**config.mk**
```make
export PLATFORM = ihp-sg13g2
export DESIGN_NAME = vec_mem_sequencer
export DESIGN_NICKNAME = d
export VERILOG_FILES = /design/src/rtl/vec_mem_sequencer.sv
export SDC_FILE = /design/constraint.sdc
export NUM_CORES = 1
export LEC_CHECK = 0
export BUFFER_PORTS_ARGS = -buffer_cell sg13g2_buf_4
export CAP_MARGIN = 20
export CORE_MARGIN = 20
export CORE_UTILIZATION = 51
export DETAILED_ROUTE_END_ITERATION = 8
export GPL_ROUTABILITY_DRIVEN = 0
export PLACE_DENSITY_LB_ADDON = 0.15
export REMOVE_ABC_BUFFERS = 1
export SKIP_LAST_GASP = 1
export SYNTH_ARGS = -nofsm -noshare
export SYNTH_HDL_FRONTEND = slang
export SYNTH_SLANG_ARGS = --single-unit
```
**constraint.sdc**
```tcl
create_clock -name clk -period 2.3 [get_ports clk]
set_clock_uncertainty 0.05 [all_clocks]
set_input_delay 0.69 -clock clk [delete_from_list [all_inputs] [get_ports clk]]
set_output_delay 0.69 -clock clk [all_outputs]
set_load 0.1 [all_outputs]
```
**src/rtl/vec_mem_sequencer.sv**
```systemverilog
// ---------------------------------------------------------------------------
// vec_mem_sequencer: lane-serial VLDW/VLDH/VSTB memory sequencer.  Rev 1.0
// ---------------------------------------------------------------------------
`default_nettype none

module vec_mem_sequencer #(
  parameter int LANES  = 8,
  parameter int ELEM_W = 8,
  parameter int ADDR_W = 32
) (
  input  logic                     clk,
  input  logic                     rst,
  input  logic                     start,
  input  logic [4:0]               opcode,
  input  logic [ADDR_W-1:0]        base_addr,
  input  logic [2:0]               vreg_sel,
  input  logic                     flush,
  output logic                     mem_req,
  output logic                     mem_we,
  output logic [ADDR_W-1:0]        mem_addr,
  output logic [ELEM_W-1:0]        mem_wdata,
  input  logic                     mem_gnt,
  input  logic                     mem_rvalid,
  input  logic [ELEM_W-1:0]        mem_rdata,
  output logic [2:0]               vreg_idx,
  output logic [$clog2(LANES)-1:0] vreg_lane,
  input  logic [ELEM_W-1:0]        vreg_rdata,
  output logic                     vreg_we,
  output logic [ELEM_W-1:0]        vreg_wdata,
  output logic                     stall,
  output logic                     done,
  output logic                     err
);

  localparam int LW = $clog2(LANES);
  localparam logic [4:0] OP_VLDW = 5'b11010;
  localparam logic [4:0] OP_VLDH = 5'b11011;
  localparam logic [4:0] OP_VSTB = 5'b11101;
  localparam logic [LW-1:0] LAST_LANE = LW'(LANES - 1);

  typedef enum logic [1:0] {S_IDLE, S_REQ, S_WAIT, S_DONE} state_t;

  state_t              state_q, state_d;
  logic [ADDR_W-1:0]   base_q, base_d;
  logic [1:0]          shamt_q, shamt_d;
  logic                store_q, store_d;
  logic [2:0]          vreg_q, vreg_d;
  logic [LW-1:0]       lane_q, lane_d;
  logic                err_q, err_d;
  logic                legal_op;
  logic                last_lane;

  always_comb begin
    legal_op  = (opcode == OP_VLDW) || (opcode == OP_VLDH) || (opcode == OP_VSTB);
    last_lane = (lane_q == LAST_LANE);
    state_d   = state_q;
    base_d    = base_q;
    shamt_d   = shamt_q;
    store_d   = store_q;
    vreg_d    = vreg_q;
    lane_d    = lane_q;
    err_d     = 1'b0;
    case (state_q)
      S_IDLE: begin
        // flush outranks a simultaneous launch, including an illegal one
        if (start && !flush) begin
          if (legal_op) begin
            state_d = S_REQ;
            base_d  = base_addr;
            vreg_d  = vreg_sel;
            lane_d  = '0;
            store_d = (opcode == OP_VSTB);
            shamt_d = (opcode == OP_VLDW) ? 2'd2 : ((opcode == OP_VLDH) ? 2'd1 : 2'd0);
          end else begin
            err_d = 1'b1;
          end
        end
      end
      S_REQ: begin
        if (flush) begin
          state_d = S_IDLE;
        end else if (mem_gnt) begin
          if (!store_q) begin
            state_d = S_WAIT;
          end else if (last_lane) begin
            state_d = S_DONE;
          end else begin
            lane_d = lane_q + LW'(1);
          end
        end
      end
      S_WAIT: begin
        if (flush) begin
          state_d = S_IDLE;
        end else if (mem_rvalid) begin
          if (last_lane) begin
            state_d = S_DONE;
          end else begin
            lane_d  = lane_q + LW'(1);
            state_d = S_REQ;
          end
        end
      end
      S_DONE:  state_d = S_IDLE;
      default: state_d = S_IDLE;
    endcase
  end

  always_ff @(posedge clk or negedge rst) begin
    if (!rst) begin
      state_q <= S_IDLE;
      base_q  <= '0;
      shamt_q <= 2'd0;
      store_q <= 1'b0;
      vreg_q  <= 3'd0;
      lane_q  <= '0;
      err_q   <= 1'b0;
    end else begin
      state_q <= state_d;
      base_q  <= base_d;
      shamt_q <= shamt_d;
      store_q <= store_d;
      vreg_q  <= vreg_d;
      lane_q  <= lane_d;
      err_q   <= err_d;
    end
  end

  // Strides are powers of two, so the lane offset is a shift; the sum wraps at 2^ADDR_W.
  assign mem_req    = (state_q == S_REQ);
  assign mem_we     = mem_req && store_q;
  assign mem_addr   = base_q + (ADDR_W'(lane_q) << shamt_q);
  assign mem_wdata  = mem_we ? vreg_rdata : '0;
  assign vreg_idx   = vreg_q;
  assign vreg_lane  = lane_q;
  assign vreg_we    = (state_q == S_WAIT) && mem_rvalid && !flush;
  assign vreg_wdata = vreg_we ? mem_rdata : '0;
  assign stall      = (state_q == S_REQ) || (state_q == S_WAIT);
  assign done       = (state_q == S_DONE);
  assign err        = err_q;

endmodule

`default_nettype wire

```
## Word-level counts from Yosys, hierarchy flattened

Index checks and enable logic that the tools add are counted.

- Memory bits (read-only): 0
- Bits in registers: 44
- Memories: 0
- Output and inout port bits: 60
- Latch bits: 0
- Bits in writable memories: 0

- Multiplexer cells: 26
- Multipliers: 0
- Bitwise logic cells: 0
- Order comparisons: 0
- Divide/modulo/power cells: 0
- Add/sub/neg operators: 2
- Eq/ne operators: 17
- Shift operators: 1
- Reduce and logical (&&, ||, !) cells: 13

Operators by type and width:

| operator | number |
|---|---|
| 32-bit adder | 1 |
| 3-bit by 2-bit left shift with 32-bit output | 1 |
| 3-bit 2-to-1 mux | 8 |
| 2-bit 2-to-1 mux | 10 |
| 8-bit 2-to-1 mux | 2 |
| 5-bit equality test, second input constant | 3 |
| 2-bit inequality test, second input constant | 5 |
| 3-bit case mux with 3 select lines | 1 |
| 2-bit case mux with 4 select lines | 1 |
| 8-bit AND reduction | 1 |
| 5-bit AND reduction | 1 |
| 2-bit equality test, second input constant | 2 |
| 1-bit logical AND | 4 |
| 1-bit 2-to-1 mux | 4 |
| 2-bit by 1-bit inequality test with 1-bit output, second input constant | 2 |
| 4-bit by 3-bit inequality test with 1-bit output, second input constant | 1 |
| 3-bit by 1-bit adder with 3-bit output, second input constant | 1 |
| 3-bit equality test, second input constant | 1 |
| 1-bit logical OR | 3 |
| 3-bit by 2-bit inequality test with 1-bit output, second input constant | 1 |
| 3-bit inequality test, second input constant | 1 |
| 3-bit AND reduction | 1 |
| 3-bit nonzero test | 1 |
| 2-bit by 1-bit equality test with 1-bit output, second input constant | 1 |
| other kinds (2) | 2 |

## Logic depth before layout (Yosys ltp)

Gate-level depths: netlist (run 1).

- Depth after elaboration: 6
- Mapped depth: 10
- Gate-level depth less buffers: 7

## Least setup slack after synthesis (run 1)

No wires, ideal clock.

- Kind: input port to output port
- Start: input mem_rvalid
- End: output vreg_wdata[0]
- Stages on the path: 3
- Required time: 1,560 ps
- Buffers on the path: 0
- Arrival: 2,437 ps
- Slack: -877 ps
- Cell sequence: nand2_1 -> nor3_1 -> and2_1

- Longest elaborated chain between the ends: 3

RTL lines:

| what | line | RTL |
|---|---|---|
| start: declaration | 23 | `input logic mem_rvalid,` |
| 1-bit logical AND (2 in a row) | 136 | `assign vreg_we = (state_q == S_WAIT) && mem_rvalid && !flush;` |
| net vreg_we | 28 | `output logic vreg_we,` |
| 8-bit 2-to-1 mux | 137 | `assign vreg_wdata = vreg_we ? mem_rdata : '0;` |
| end: declaration | 29 | `output logic [ELEM_W-1:0] vreg_wdata,` |

The timed path passes the listed nets, and every way through them passes these cells.

## Worst setup path after layout (run 1)

- Start: register base_q[8]
- End: output mem_addr[30]

- Longest elaborated chain between the ends: 1

RTL lines:

| what | line | RTL |
|---|---|---|
| start: declaration | 44 | `logic [ADDR_W-1:0] base_q, base_d;` |
| start signal: assignment | 120 | `base_q <= base_d;` |
| 32-bit adder | 132 | `assign mem_addr = base_q + (ADDR_W'(lane_q) << shamt_q);` |
| end: declaration | 20 | `output logic [ADDR_W-1:0] mem_addr,` |

No other way between the ends.

==> impl_results.md, run 1 <==
* GRT overflow at 0
* Bufs on Longest Clock Path at 2
* 1st-iter DRT viols at 180
* Filler cells at 352
* Hold Slack at 0.271 ns
* ANT nets after route at 0
* Max frequency at 0.383 GHz
* Top cells by area, synth: dfrbpq_1, mux2_1, xnor2_1, xor2_1, and2_1
* Post-Syn Area per Cell at 16.4 µm²
* CTS clk-pin slew, worst paths at 0.05 ns
* Final Instance Count excl. Fillers at 499
* Die Wd at 140 µm
* P&R area growth vs syn at 56.1%
* Post-synthesis simple-gate area fraction at 21.5%
* Violated checks: setup timing
* Slew margin rel. at 89.6%
* Placement Cell Area at 7130 µm²
* Reg2reg path depth at 5
* RSZ-0062 raised after global routing: true
* CTS tree: done
* Setup ws final at -0.314 ns
* Final-stage net count at 559
* Core area at 9390 µm²
* Type of the most critical hold path: reg -> reg
* Outcome: complete, but fails checks
* Synth cell count leaders: dfrbpq_1, mux2_1, nand2_1, and2_1
* Critical R2R Capture: base_q[31]
* Die footprint at 19600 µm²
* Chip height at 140 µm
* Overall global routing resource usage at 9.42%
* Tcrit/Tclk final at 114%
* Vias in the first global route at 2840
* FF-to-FF setup slack at 0.98 ns
* WP data required at 1.56 ns
* Final setup viols at 28
* H-tree levels at 3
* Drt drc at 0
* Critical-path maximum fanout at 7
* Crit path cell chain: nand3_1 > nor2_1 > nand3_1 > nor3_1 > a221oi_1 > buf_4 > buf_2 > nor3_1 > xor2_1 > buf_8
* Yosys reg bits at 44
* First-pass GRT wire length at 20.4 mm
* Largest family of logic cells by synthesized area: simple AND/OR/NAND/NOR gates
* Initial antenna violation count at 0
* Max-fanout violation count at 0
* Leakage Power at 170 nW
* Largest net degree at the start of global routing at 9
* Num CTS Buffers at 9
* Launch point of the critical path: base_q[8]
* CP max-delay cell: dfrbpq_1
* Synthesized area at 5080 µm²
* Number of I/O pins at 122
* N_diodes at 0
* WL final at 14.7 mm
* Synth unique cells at 28
* Worst vdd ir at 4.58 mV
* Core Util, Final at 84.5%
* CTS Hold Bufs at 0
* Seq/Total Area, Yosys at 42.4%
* Max_cap viols at 0
* Count leader, synth: dfrbpq_1
* Clock Tree Root: buf_4
* Power Density at 385 nW/µm²
* Ys Warns at 1
* DR WL/cell at 29.4 µm
* Placed instance count at 466
* Critical path startpoint category: register
* Tapcell Cnt at 0
* DP Worst Slack at -0.0979 ns
* Hold Vio Cnt, Final at 0
* Post-synthesis cell count at 310
* Multiplexer share of the synthesized area at 13.9%
* Vias/cell at 5.99
* Share of cells above drive strength 1 at 35.3%
* XOR/XNOR Fraction of Synth Area at 10.3%
* Clk sinks at 44
* PortBufs at 121
* Finished Cell Area at 7940 µm²
* DR vias at 2988
* Post-DP HPWL at 9.94 mm
* Minimum clock period at 2.61 ns
* Initial core utilization at 54.1%
* Crit-path max cell delay at 0.22 ns
* WP data arrival at 1.87 ns
* Clock Latency Late Sink at 0.23 ns
* CP endpoint: mem_addr[30]
* Reg2reg start: state_q[1]
* Slew Viols, Final at 0
* Area share of the largest cell type after synthesis at 42.4%
* Cell Rows at 25
* Post-synthesis compound-gate area fraction at 7.53%
* Most used DFF post-synth: dfrbpq_1
* Crit. End Element: primary output
* Crit path kind: reg -> out
* First-pass detailed-route iteration total at 4
* Yosys top cell by area: dfrbpq_1
* Worst slew pin tran at 0.260 ns
## worst min-delay path by stage
stage / startpoint / to / slack (ns) / cells past startpoint
5_1_grt: base_q[9] / base_q[9] / 0.29 / 1
4_1_cts: base_q[9] / base_q[9] / 0.27 / 1
2_1_floorplan: store_q / store_q / 0.25 / 2
3_5_place_dp: base_q[9] / base_q[9] / 0.26 / 1
3_3_place_gp: base_q[9] / base_q[9] / 0.26 / 1
6_report: base_q[9] / base_q[9] / 0.27 / 1
## cell type report
cell class / instances / area, µm² / share of cell area [%]
repair buffers: 189 / 2690 / 33.9
flip-flops and latches: 44 / 2160 / 27.3
clock inverters: 4 / 21.8 / 0.274
inverters: 18 / 99.8 / 1.26
clock buffers: 9 / 131 / 1.65
multi-input cells: 235 / 2830 / 35.6
## timing repair
| item | 4_1_cts | 5_1_grt |
|---|---|---|
| gates cloned | 0 | 0 |
| setup endpoints to repair | 28 | 30 |
| gates resized for setup | 50 | 23 |
| pin swaps | 18 | 25 |
| setup buffers | 16 | 7 |
## sequential cells by signal, summed over array words and instances (netlist names)
signal	cells
vreg_lane	3
state_q	2
store_q	1
base_q	32
vreg_idx	3
shamt_q	2
err	1
## per-stage QoR
| stage | setup TNS (ns) | total power, W |
|---|---|---|
| CTS | -4.93 | 0.00299 |
| global route | -10.28 | 0.00315 |
| finish | -6.77 | 0.00305 |
| floorplan | -35.66 | 0.00215 |
| detailed placement | -0.793 | 0.00253 |
| global placement | 0 | 0.00251 |
## critical path: cells and delay by family (launching register included)
| kind | cells | cell delay (ns) |
|---|---|---|
| buf+inv | 3 | 0.39 |
| simple gates | 5 | 0.75 |
| compound gates | 1 | 0.10 |
| xor+xnor | 1 | 0.18 |
| flops | 1 | 0.22 |
## report_power, final
part	internal (W)	switching, W
registers	0.00124	0.000110
clock network	0.000149	0.000184
logic	0.000526	0.000846
## logic make-up (layout without fill, tap and decap cells)
logic type / count (synthesis) / in the layout
AOI/OAI and AO/OA: 37 / 37
xor gates and xnor gates: 36 / 36
buffers and inverters: 31 / 220
DFF: 44 / 44
muxes: 39 / 39
and+or+nand+nor: 123 / 123
## layer usage
| metal | global-route usage, % | up-vias | routed length, µm | part of all wire [%] |
|---|---|---|---|---|
| Metal1 | - | 1463 | - | - |
| Metal2 | 26.5 | 1389 | 8420 | 57 |
| Metal3 | 12.3 | 129 | 5390 | 37 |
| Metal4 | 0.812 | 7 | 821 | 5.6 |
| Metal5 | 0 | - | 44 | 0.30 |
## cell usage in the layout (no fill, tap or decap)
cell type / instances
buf_4: 104
buf_1: 46
mux2_1: 39
dfrbpq_1: 39
buf_8: 35
nand2_1: 26
and2_1: 23
inv_1: 21
xor2_1: 18
xnor2_1: 18
buf_2: 12
nor2_1: 11
nand2b_1: 11
o21ai_1: 11
nor3_1: 9
a21oi_1: 9
nor2b_1: 8
a22oi_1: 7
nor4_2: 6
nand3_1: 5
a21o_1: 5
dfrbpq_2: 5
nor2_2: 4
nor3_2: 4
nand3b_1: 4
a221oi_1: 3
or2_1: 2
or3_1: 2
nand4_1: 2
nor4_1: 2
a21oi_2: 2
inv_2: 1
nand2_2: 1
and4_1: 1
and3_2: 1
and3_1: 1
buf_16: 1
No activity file was read; power rests on OpenSTA's default activity.
==> inputs of run 2 (changes only) <==
- ABC_CLOCK_PERIOD_IN_PS: default -> 2300
- BUFFER_PORTS_ARGS: -buffer_cell sg13g2_buf_4 -> default
- CORE_UTILIZATION: 51 -> 60
- DONT_BUFFER_PORTS: default -> 1
- SLEW_MARGIN: default -> 40
==> run 2 against run 1 <==
Compared with the run above: the run still ends with setup timing unresolved; cell area down 13%; first-iteration DRC count down 32%; setup slack better by 0.036 ns; register-to-register slack worse by 0.41 ns; sequential share of layout area up 4.1 points; largest power group is now registers; highest routed layer is now Metal4.
==> impl_results.md, run 2 (synthesis results as in run 1) <==
* Outcome: complete, but fails checks (unchanged)
* Violated checks: setup timing (unchanged)
* Max frequency at 0.388 GHz (was 0.383 GHz)
* FF-to-FF setup slack at 0.57 ns (was 0.98 ns)
* Critical R2R Capture: vreg_lane[1] (was base_q[31])
* Minimum clock period at 2.58 ns (was 2.61 ns)
* CTS Hold Bufs at 0 (unchanged)
* Crit path kind: reg -> out (unchanged)
* WP data required at 1.56 ns (about the same)
* Reg with most FFs: base_q (unchanged)
* Max_cap viols at 0 (unchanged)
* Reg2reg start: state_q[0] (was state_q[1])
* Hold Vio Cnt, Final at 0 (unchanged)
* Slew margin rel. at 78.6% (was 89.6%)
* Post-DP HPWL at 9.33 mm (was 9.94 mm)
* Worst hold endpoint: base_q[9] (unchanged)
* Critical-path maximum fanout at 8 (was 7)
* Metal4 Use GR at 0% (was 0.812%)
* Power share of the clock group at 11.0% (was 10.9%)
* Initial antenna violation count at 0 (unchanged)
* Final setup viols at 29 (was 28)
* Largest net degree at the start of global routing at 45 (was 9)
* Final-stage net count at 476 (was 559)
* DR WL/cell at 28.7 µm (was 29.4 µm)
* Crit-path max cell delay at 0.22 ns (about the same)
* Comb power frac at 40.9% (was 44.9%)
* Setup TNS at -6.43 ns (was -6.77 ns)
* WP data arrival at 1.84 ns (was 1.87 ns)
* GRT overflow at 0 (unchanged)
* P&R area growth vs syn at 35.8% (was 56.1%)
* Most common cell after layout, fill and taps aside: buf_8 (was buf_4)
* Crit. End Element: primary output (unchanged)
* H-tree levels at 3 (unchanged)
* Initial core utilization at 63.8% (was 54.1%)
* Power Density at 420 nW/µm² (was 385 nW/µm²)
* Vias/cell at 6.05 (was 5.99)
* Hold Path Stages at 1 (unchanged)
* Hold Startpoint: base_q[9] (unchanged)
* Number of I/O pins at 122 (unchanged)
* Layer with the highest usage: Metal2 (unchanged)
* Critical path startpoint category: register (unchanged)
* Reg power frac at 48.1% (was 44.1%)
* Drt drc at 0 (unchanged)
* Worst path top cell family by delay: buffers and inverters (was simple AND/OR/NAND/NOR gates)
* Max-fanout violation count at 0 (unchanged)
* Die footprint at 17400 µm² (was 19600 µm²)
* Vias in the first global route at 2516 (was 2840)
* WP buf/inv at 4 (was 3)
* Leakage Power at 138 nW (was 170 nW)
* Clock Tree Root: buf_4 (unchanged)
* Hold Slack at 0.274 ns (was 0.271 ns)
* Cell Rows at 23 (was 25)
* Tapcell Cnt at 0 (unchanged)
* DR vias at 2516 (was 2988)
* Worst vdd ir at 2.95 mV (was 4.58 mV)
* Clk sinks at 44 (unchanged)
* Worst slew pin tran at 0.536 ns (was 0.260 ns)
* Max reg flops at 32 (unchanged)
* Overall global routing resource usage at 9.21% (was 9.42%)
* First-pass GRT wire length at 17.8 mm (was 20.4 mm)
* RSZ-0062 raised after global routing: true (unchanged)
* CTS clk-pin slew, worst paths at 0.05 ns (about the same)
* Core Util, Final at 86.6% (was 84.5%)
* Slew Viols, Final at 0 (unchanged)
* Setup ws final at -0.278 ns (was -0.314 ns)
* Type of the most critical hold path: reg -> reg (unchanged)
* Switch share at 36.7% (was 37.3%)
* Chip height at 132 µm (was 140 µm)
* Die Wd at 132 µm (was 140 µm)
* ANT nets after route at 0 (unchanged)
* Num CTS Buffers at 9 (unchanged)
* Tcrit/Tclk final at 112% (was 114%)
* Metal2 global-route usage at 25.9% (was 26.5%)
* WL final at 12.0 mm (was 14.7 mm)
* First-pass detailed-route iteration total at 4 (unchanged)
* Int Pwr at 0.00184 W (was 0.00191 W)
* Final Instance Count excl. Fillers at 416 (was 499)
* Crit path cell chain: mux2_1 > mux2_1 > a221oi_1 > buf_2 > nand2_2 > a221oi_1 > buf_4 > buf_8 > nor3_2 > xor2_1 > buf_8 (was nand3_1 > nor2_1 > nand3_1 > nor3_1 > a221oi_1 > buf_4 > buf_2 > nor3_1 > xor2_1 > buf_8)
* Reg2reg path depth at 8 (was 5)
* Clock Latency Late Sink at 0.23 ns (about the same)
* Share of cells above drive strength 1 at 23.6% (was 35.3%)
* CTS tree: done (unchanged)
* N_diodes at 0 (unchanged)
* PortBufs at 0 (was 121)
* Core area at 7970 µm² (was 9390 µm²)
* Switch Pwr at 0.00106 W (was 0.00114 W)
* 1st-iter DRT viols at 122 (was 180)
* CP max-delay cell: dfrbpq_2 (was dfrbpq_1)
* Placed instance count at 385 (was 466)
* Bufs on Longest Clock Path at 2 (unchanged)
* Most frequent cells in the layout: buf_8, mux2_1, dfrbpq_1, buf_1, nand2_1 (was buf_4, buf_1, mux2_1, dfrbpq_1, buf_8)
* Grt Metal3 use at 12.7% (was 12.3%)
run 2: cell count changes in the layout (fill, tap and decap cells not counted), moves of 2 or more:
cell	previous run	this run
buf_1	46	37
buf_2	12	14
buf_4	104	12
buf_8	35	52
nor2_1	11	14
nor2_2	4	1
run 2: cell type report:
cell class / count / area (µm²)
inverter: 18 / 99.8
timing repair buffer: 106 / 1670
clock buffer: 9 / 131
sequential: 44 / 2160
clock inverter: 4 / 21.8
fill: 265 / 1070
multi-input combinational: 235 / 2820
run 2: worst max-delay path by stage:
| stage | endpoint | cells after the start | from |
|---|---|---|---|
| 2_1_floorplan | mem_addr[12] | 6 | vreg_lane[0] |
| 3_3_place_gp | mem_addr[16] | 11 | shamt_q[0] |
| 3_5_place_dp | mem_addr[16] | 11 | shamt_q[0] |
| 4_1_cts | mem_addr[22] | 11 | shamt_q[0] |
| 5_1_grt | mem_addr[30] | 11 | base_q[8] |
| 6_report | mem_addr[31] | 11 | shamt_q[0] |
run 2: layer usage:
layer / part of all wire (%) / routed length, µm
Metal5: 0 / 0
Metal4: 3.1 / 366
Metal3: 39 / 4720
Metal2: 57 / 6870
run 2: repair_timing:
item,4_1_cts,5_1_grt
endpoints found under the setup margin,27,28
setup buffers,11,9
resized for setup,27,9
pin swaps,24,22
run 2: power groups by stage:
stage | combinational, W | clock (W) | sequential (W)
floorplan | 0.000756 | 0 | 0.00140
global placement | 0.00116 | 0 | 0.00139
detailed placement | 0.00117 | 0 | 0.00140
CTS | 0.00119 | 0.000322 | 0.00139
global route | 0.00124 | 0.000346 | 0.00141
finish | 0.00119 | 0.000319 | 0.00139
run 2: per-stage QoR:
stage / setup WS [ns] / area [µm²] / total power, W
3_3_place_gp: 0.00697 / 6400 / 0.00255
6_report: -0.278 / 6900 / 0.00290
4_1_cts: -0.211 / 6800 / 0.00290
5_1_grt: -0.383 / 6900 / 0.00299
2_1_floorplan: -1.19 / 4960 / 0.00215
3_5_place_dp: -0.0713 / 6400 / 0.00258
==> inputs of run 3 (changes only) <==
- ABC_CLOCK_PERIOD_IN_PS: 2300 -> 2050
- CORE_UTILIZATION: 60 -> 57
- clock period: 2.3 -> 2.05 ns (I/O delays scaled with it)
==> run 3 against run 2 <==
Compared with the run above: the run still ends with setup timing unresolved; die area increased by 3.7%; cell area rose by 1.3%; sequential cell count unchanged; combinational power is 17% higher; register-to-register slack got worse by 0.26 ns; via count grew 5.0%; cell count grew 5.3%; first-iteration DRC count up 48%; hold slack worse by 0.0045 ns; clock-buffer cell count unchanged; critical path depth unchanged; largest cell class unchanged; largest power group unchanged.
==> impl_results.md, run 3 (synthesis results as in run 1) <==
* Hold Startpoint: base_q[9] (unchanged)
* Vias/cell at 6.03 (was 6.05)
* Leakage Power at 164 nW (was 138 nW)
* Share of cells above drive strength 1 at 18.7% (was 23.6%)
* Initial core utilization at 59.6% (was 63.8%)
* 1st-iter DRT viols at 181 (was 122)
* Critical path startpoint category: register (unchanged)
* Slew Viols, Final at 0 (unchanged)
* Design Power at 0.00329 W (was 0.00290 W)
* Max_cap viols at 0 (unchanged)
* Worst hold endpoint: base_q[9] (unchanged)
* Slew margin rel. at 80.9% (was 78.6%)
* RSZ-0062 raised after global routing: true (unchanged)
* Reg with most FFs: base_q (unchanged)
* Critical R2R Capture: vreg_lane[1] (unchanged)
* CP max-delay cell: dfrbpq_2 (unchanged)
* WP data required at 1.38 ns (was 1.56 ns)
* Core area at 8530 µm² (was 7970 µm²)
* Vias in the first global route at 2655 (was 2516)
* Worst vdd ir at 3.52 mV (was 2.95 mV)
* Initial antenna violation count at 0 (unchanged)
* Outcome: complete, but fails checks (unchanged)
* Chip height at 134 µm (was 132 µm)
* Most common cell after layout, fill and taps aside: buf_1 (was buf_8)
* DR vias at 2642 (was 2516)
* Overall global routing resource usage at 9.43% (was 9.21%)
* Tapcell Cnt at 0 (unchanged)
* Launch point of the critical path: shamt_q[0] (unchanged)
* ANT nets after route at 0 (unchanged)
* Reg2reg path depth at 8 (unchanged)
* Crit-path max cell delay at 0.22 ns (about the same)
* FF-to-FF setup slack at 0.31 ns (was 0.57 ns)
* Hold Path Stages at 1 (unchanged)
* Max reg flops at 32 (unchanged)
* CTS tree: done (unchanged)
* Cell Rows at 24 (was 23)
* Core Util, Final at 82.0% (was 86.6%)
* Final-stage net count at 498 (was 476)
* Die Wd at 134 µm (was 132 µm)
* Largest net degree at the start of global routing at 45 (unchanged)
* Setup ws final at -0.506 ns (was -0.278 ns)
* Reg2reg start: vreg_lane[1] (was state_q[0])
* Crit path cell chain: mux2_1 > mux2_1 > a221oi_1 > buf_1 > nand2_2 > a221oi_1 > buf_4 > buf_8 > nor2_2 > xnor2_1 > buf_8 (was mux2_1 > mux2_1 > a221oi_1 > buf_2 > nand2_2 > a221oi_1 > buf_4 > buf_8 > nor3_2 > xor2_1 > buf_8)
* WP data arrival at 1.89 ns (was 1.84 ns)
* Crit. End Element: primary output (unchanged)
* P&R area growth vs syn at 37.6% (was 35.8%)
* Bufs on Longest Clock Path at 2 (unchanged)
* First-pass GRT wire length at 18.6 mm (was 17.8 mm)
* Num CTS Buffers at 9 (unchanged)
* Most frequent cells in the layout: buf_1, buf_8, dfrbpq_1, mux2_1, nand2_1 (was buf_8, mux2_1, dfrbpq_1, buf_1, nand2_1)
* N_diodes at 0 (unchanged)
* Crit path kind: reg -> out (unchanged)
* Number of I/O pins at 122 (unchanged)
* Max-fanout violation count at 0 (unchanged)
* Type of the most critical hold path: reg -> reg (unchanged)
* Power Density at 471 nW/µm² (was 420 nW/µm²)
* First-pass detailed-route iteration total at 4 (unchanged)
* Worst slew pin tran at 0.480 ns (was 0.536 ns)
* Drt drc at 0 (unchanged)
* WL final at 12.7 mm (was 12.0 mm)
* CTS clk-pin slew, worst paths at 0.05 ns (about the same)
* PortBufs at 0 (unchanged)
* Max frequency at 0.391 GHz
* Tcrit/Tclk final at 125%
* Critical-path maximum fanout at 8 (unchanged)
* Final setup viols at 30 (was 29)
* Minimum clock period at 2.56 ns
* GRT overflow at 0 (unchanged)
* Violated checks: setup timing (unchanged)
* Clock Latency Late Sink at 0.23 ns (about the same)
* Die footprint at 18100 µm² (was 17400 µm²)
* Hold Vio Cnt, Final at 0 (unchanged)
* H-tree levels at 3 (unchanged)
* DP Worst Slack at -0.295 ns (was -0.0713 ns)
* DR WL/cell at 28.9 µm (was 28.7 µm)
* Clk sinks at 44 (unchanged)
* Clock Tree Root: buf_4 (unchanged)
* Post-DP HPWL at 10.1 mm (was 9.33 mm)
## run 3: cell type report
cell class                 count  area [µm²]
clock inverter                 4        21.8
timing repair buffer         128        1820
sequential                    44        2160
clock buffer                   9         131
multi-input combinational    235        2770
fill                         329        1540
inverter                      18        98.0
## run 3: worst max-delay path, delay by kind of cell (launching register included)
family                 cells  cell delay, ns
AND/OR/NAND/NOR            2            0.08
AO/OA/AOI/OAI              2            0.34
XOR/XNOR                   1            0.16
buffers and inverters      4            0.54
flip-flops                 1            0.22
multiplexers               2            0.30
## run 3: repair_timing
action                                  in CTS  in global routing
resized for setup                           13                  8
endpoints found under the setup margin      31                 31
pin swaps                                    9                  8
hold buffers                                 0                  0
setup buffers                                7                  2
## run 3: power breakdown
group	internal, W	total (W)	switching (W)
Clock	0.000167	0.000360	0.000193
Sequential	0.00139	0.00154	0.000153
Combinational	0.000525	0.00139	0.000869
## run 3: metal layers
metal   up-vias  routed length, µm  global-route usage (%)
Metal5        -                  0                       0
Metal4        0                422                   0.212
Metal3       78               4690                    12.3
Metal2     1210               7550                    27.2
Metal1     1354                  -                       -
## run 3: how the worst max path moves through the flow
stage / to / slack (ns) / depth (start not counted)
2_1_floorplan: mem_addr[12] / -1.36 / 6
3_5_place_dp: mem_addr[13] / -0.30 / 11
3_3_place_gp: mem_addr[13] / -0.16 / 11
5_1_grt: mem_addr[13] / -0.63 / 11
4_1_cts: mem_addr[13] / -0.48 / 11
6_report: mem_addr[13] / -0.51 / 11
## run 3: stage by stage
stage	instance area, µm²	cells	hold slack [ns]	TNS [ns]
after floorplan	4960	297	0.247	-50.48
after global placement	6630	417	0.260	-2.75
after detailed placement	6630	417	0.262	-5.31
after CTS	6930	437	0.274	-12.07
after global routing	6990	438	0.286	-15.62
final	6990	438	0.270	-12.33
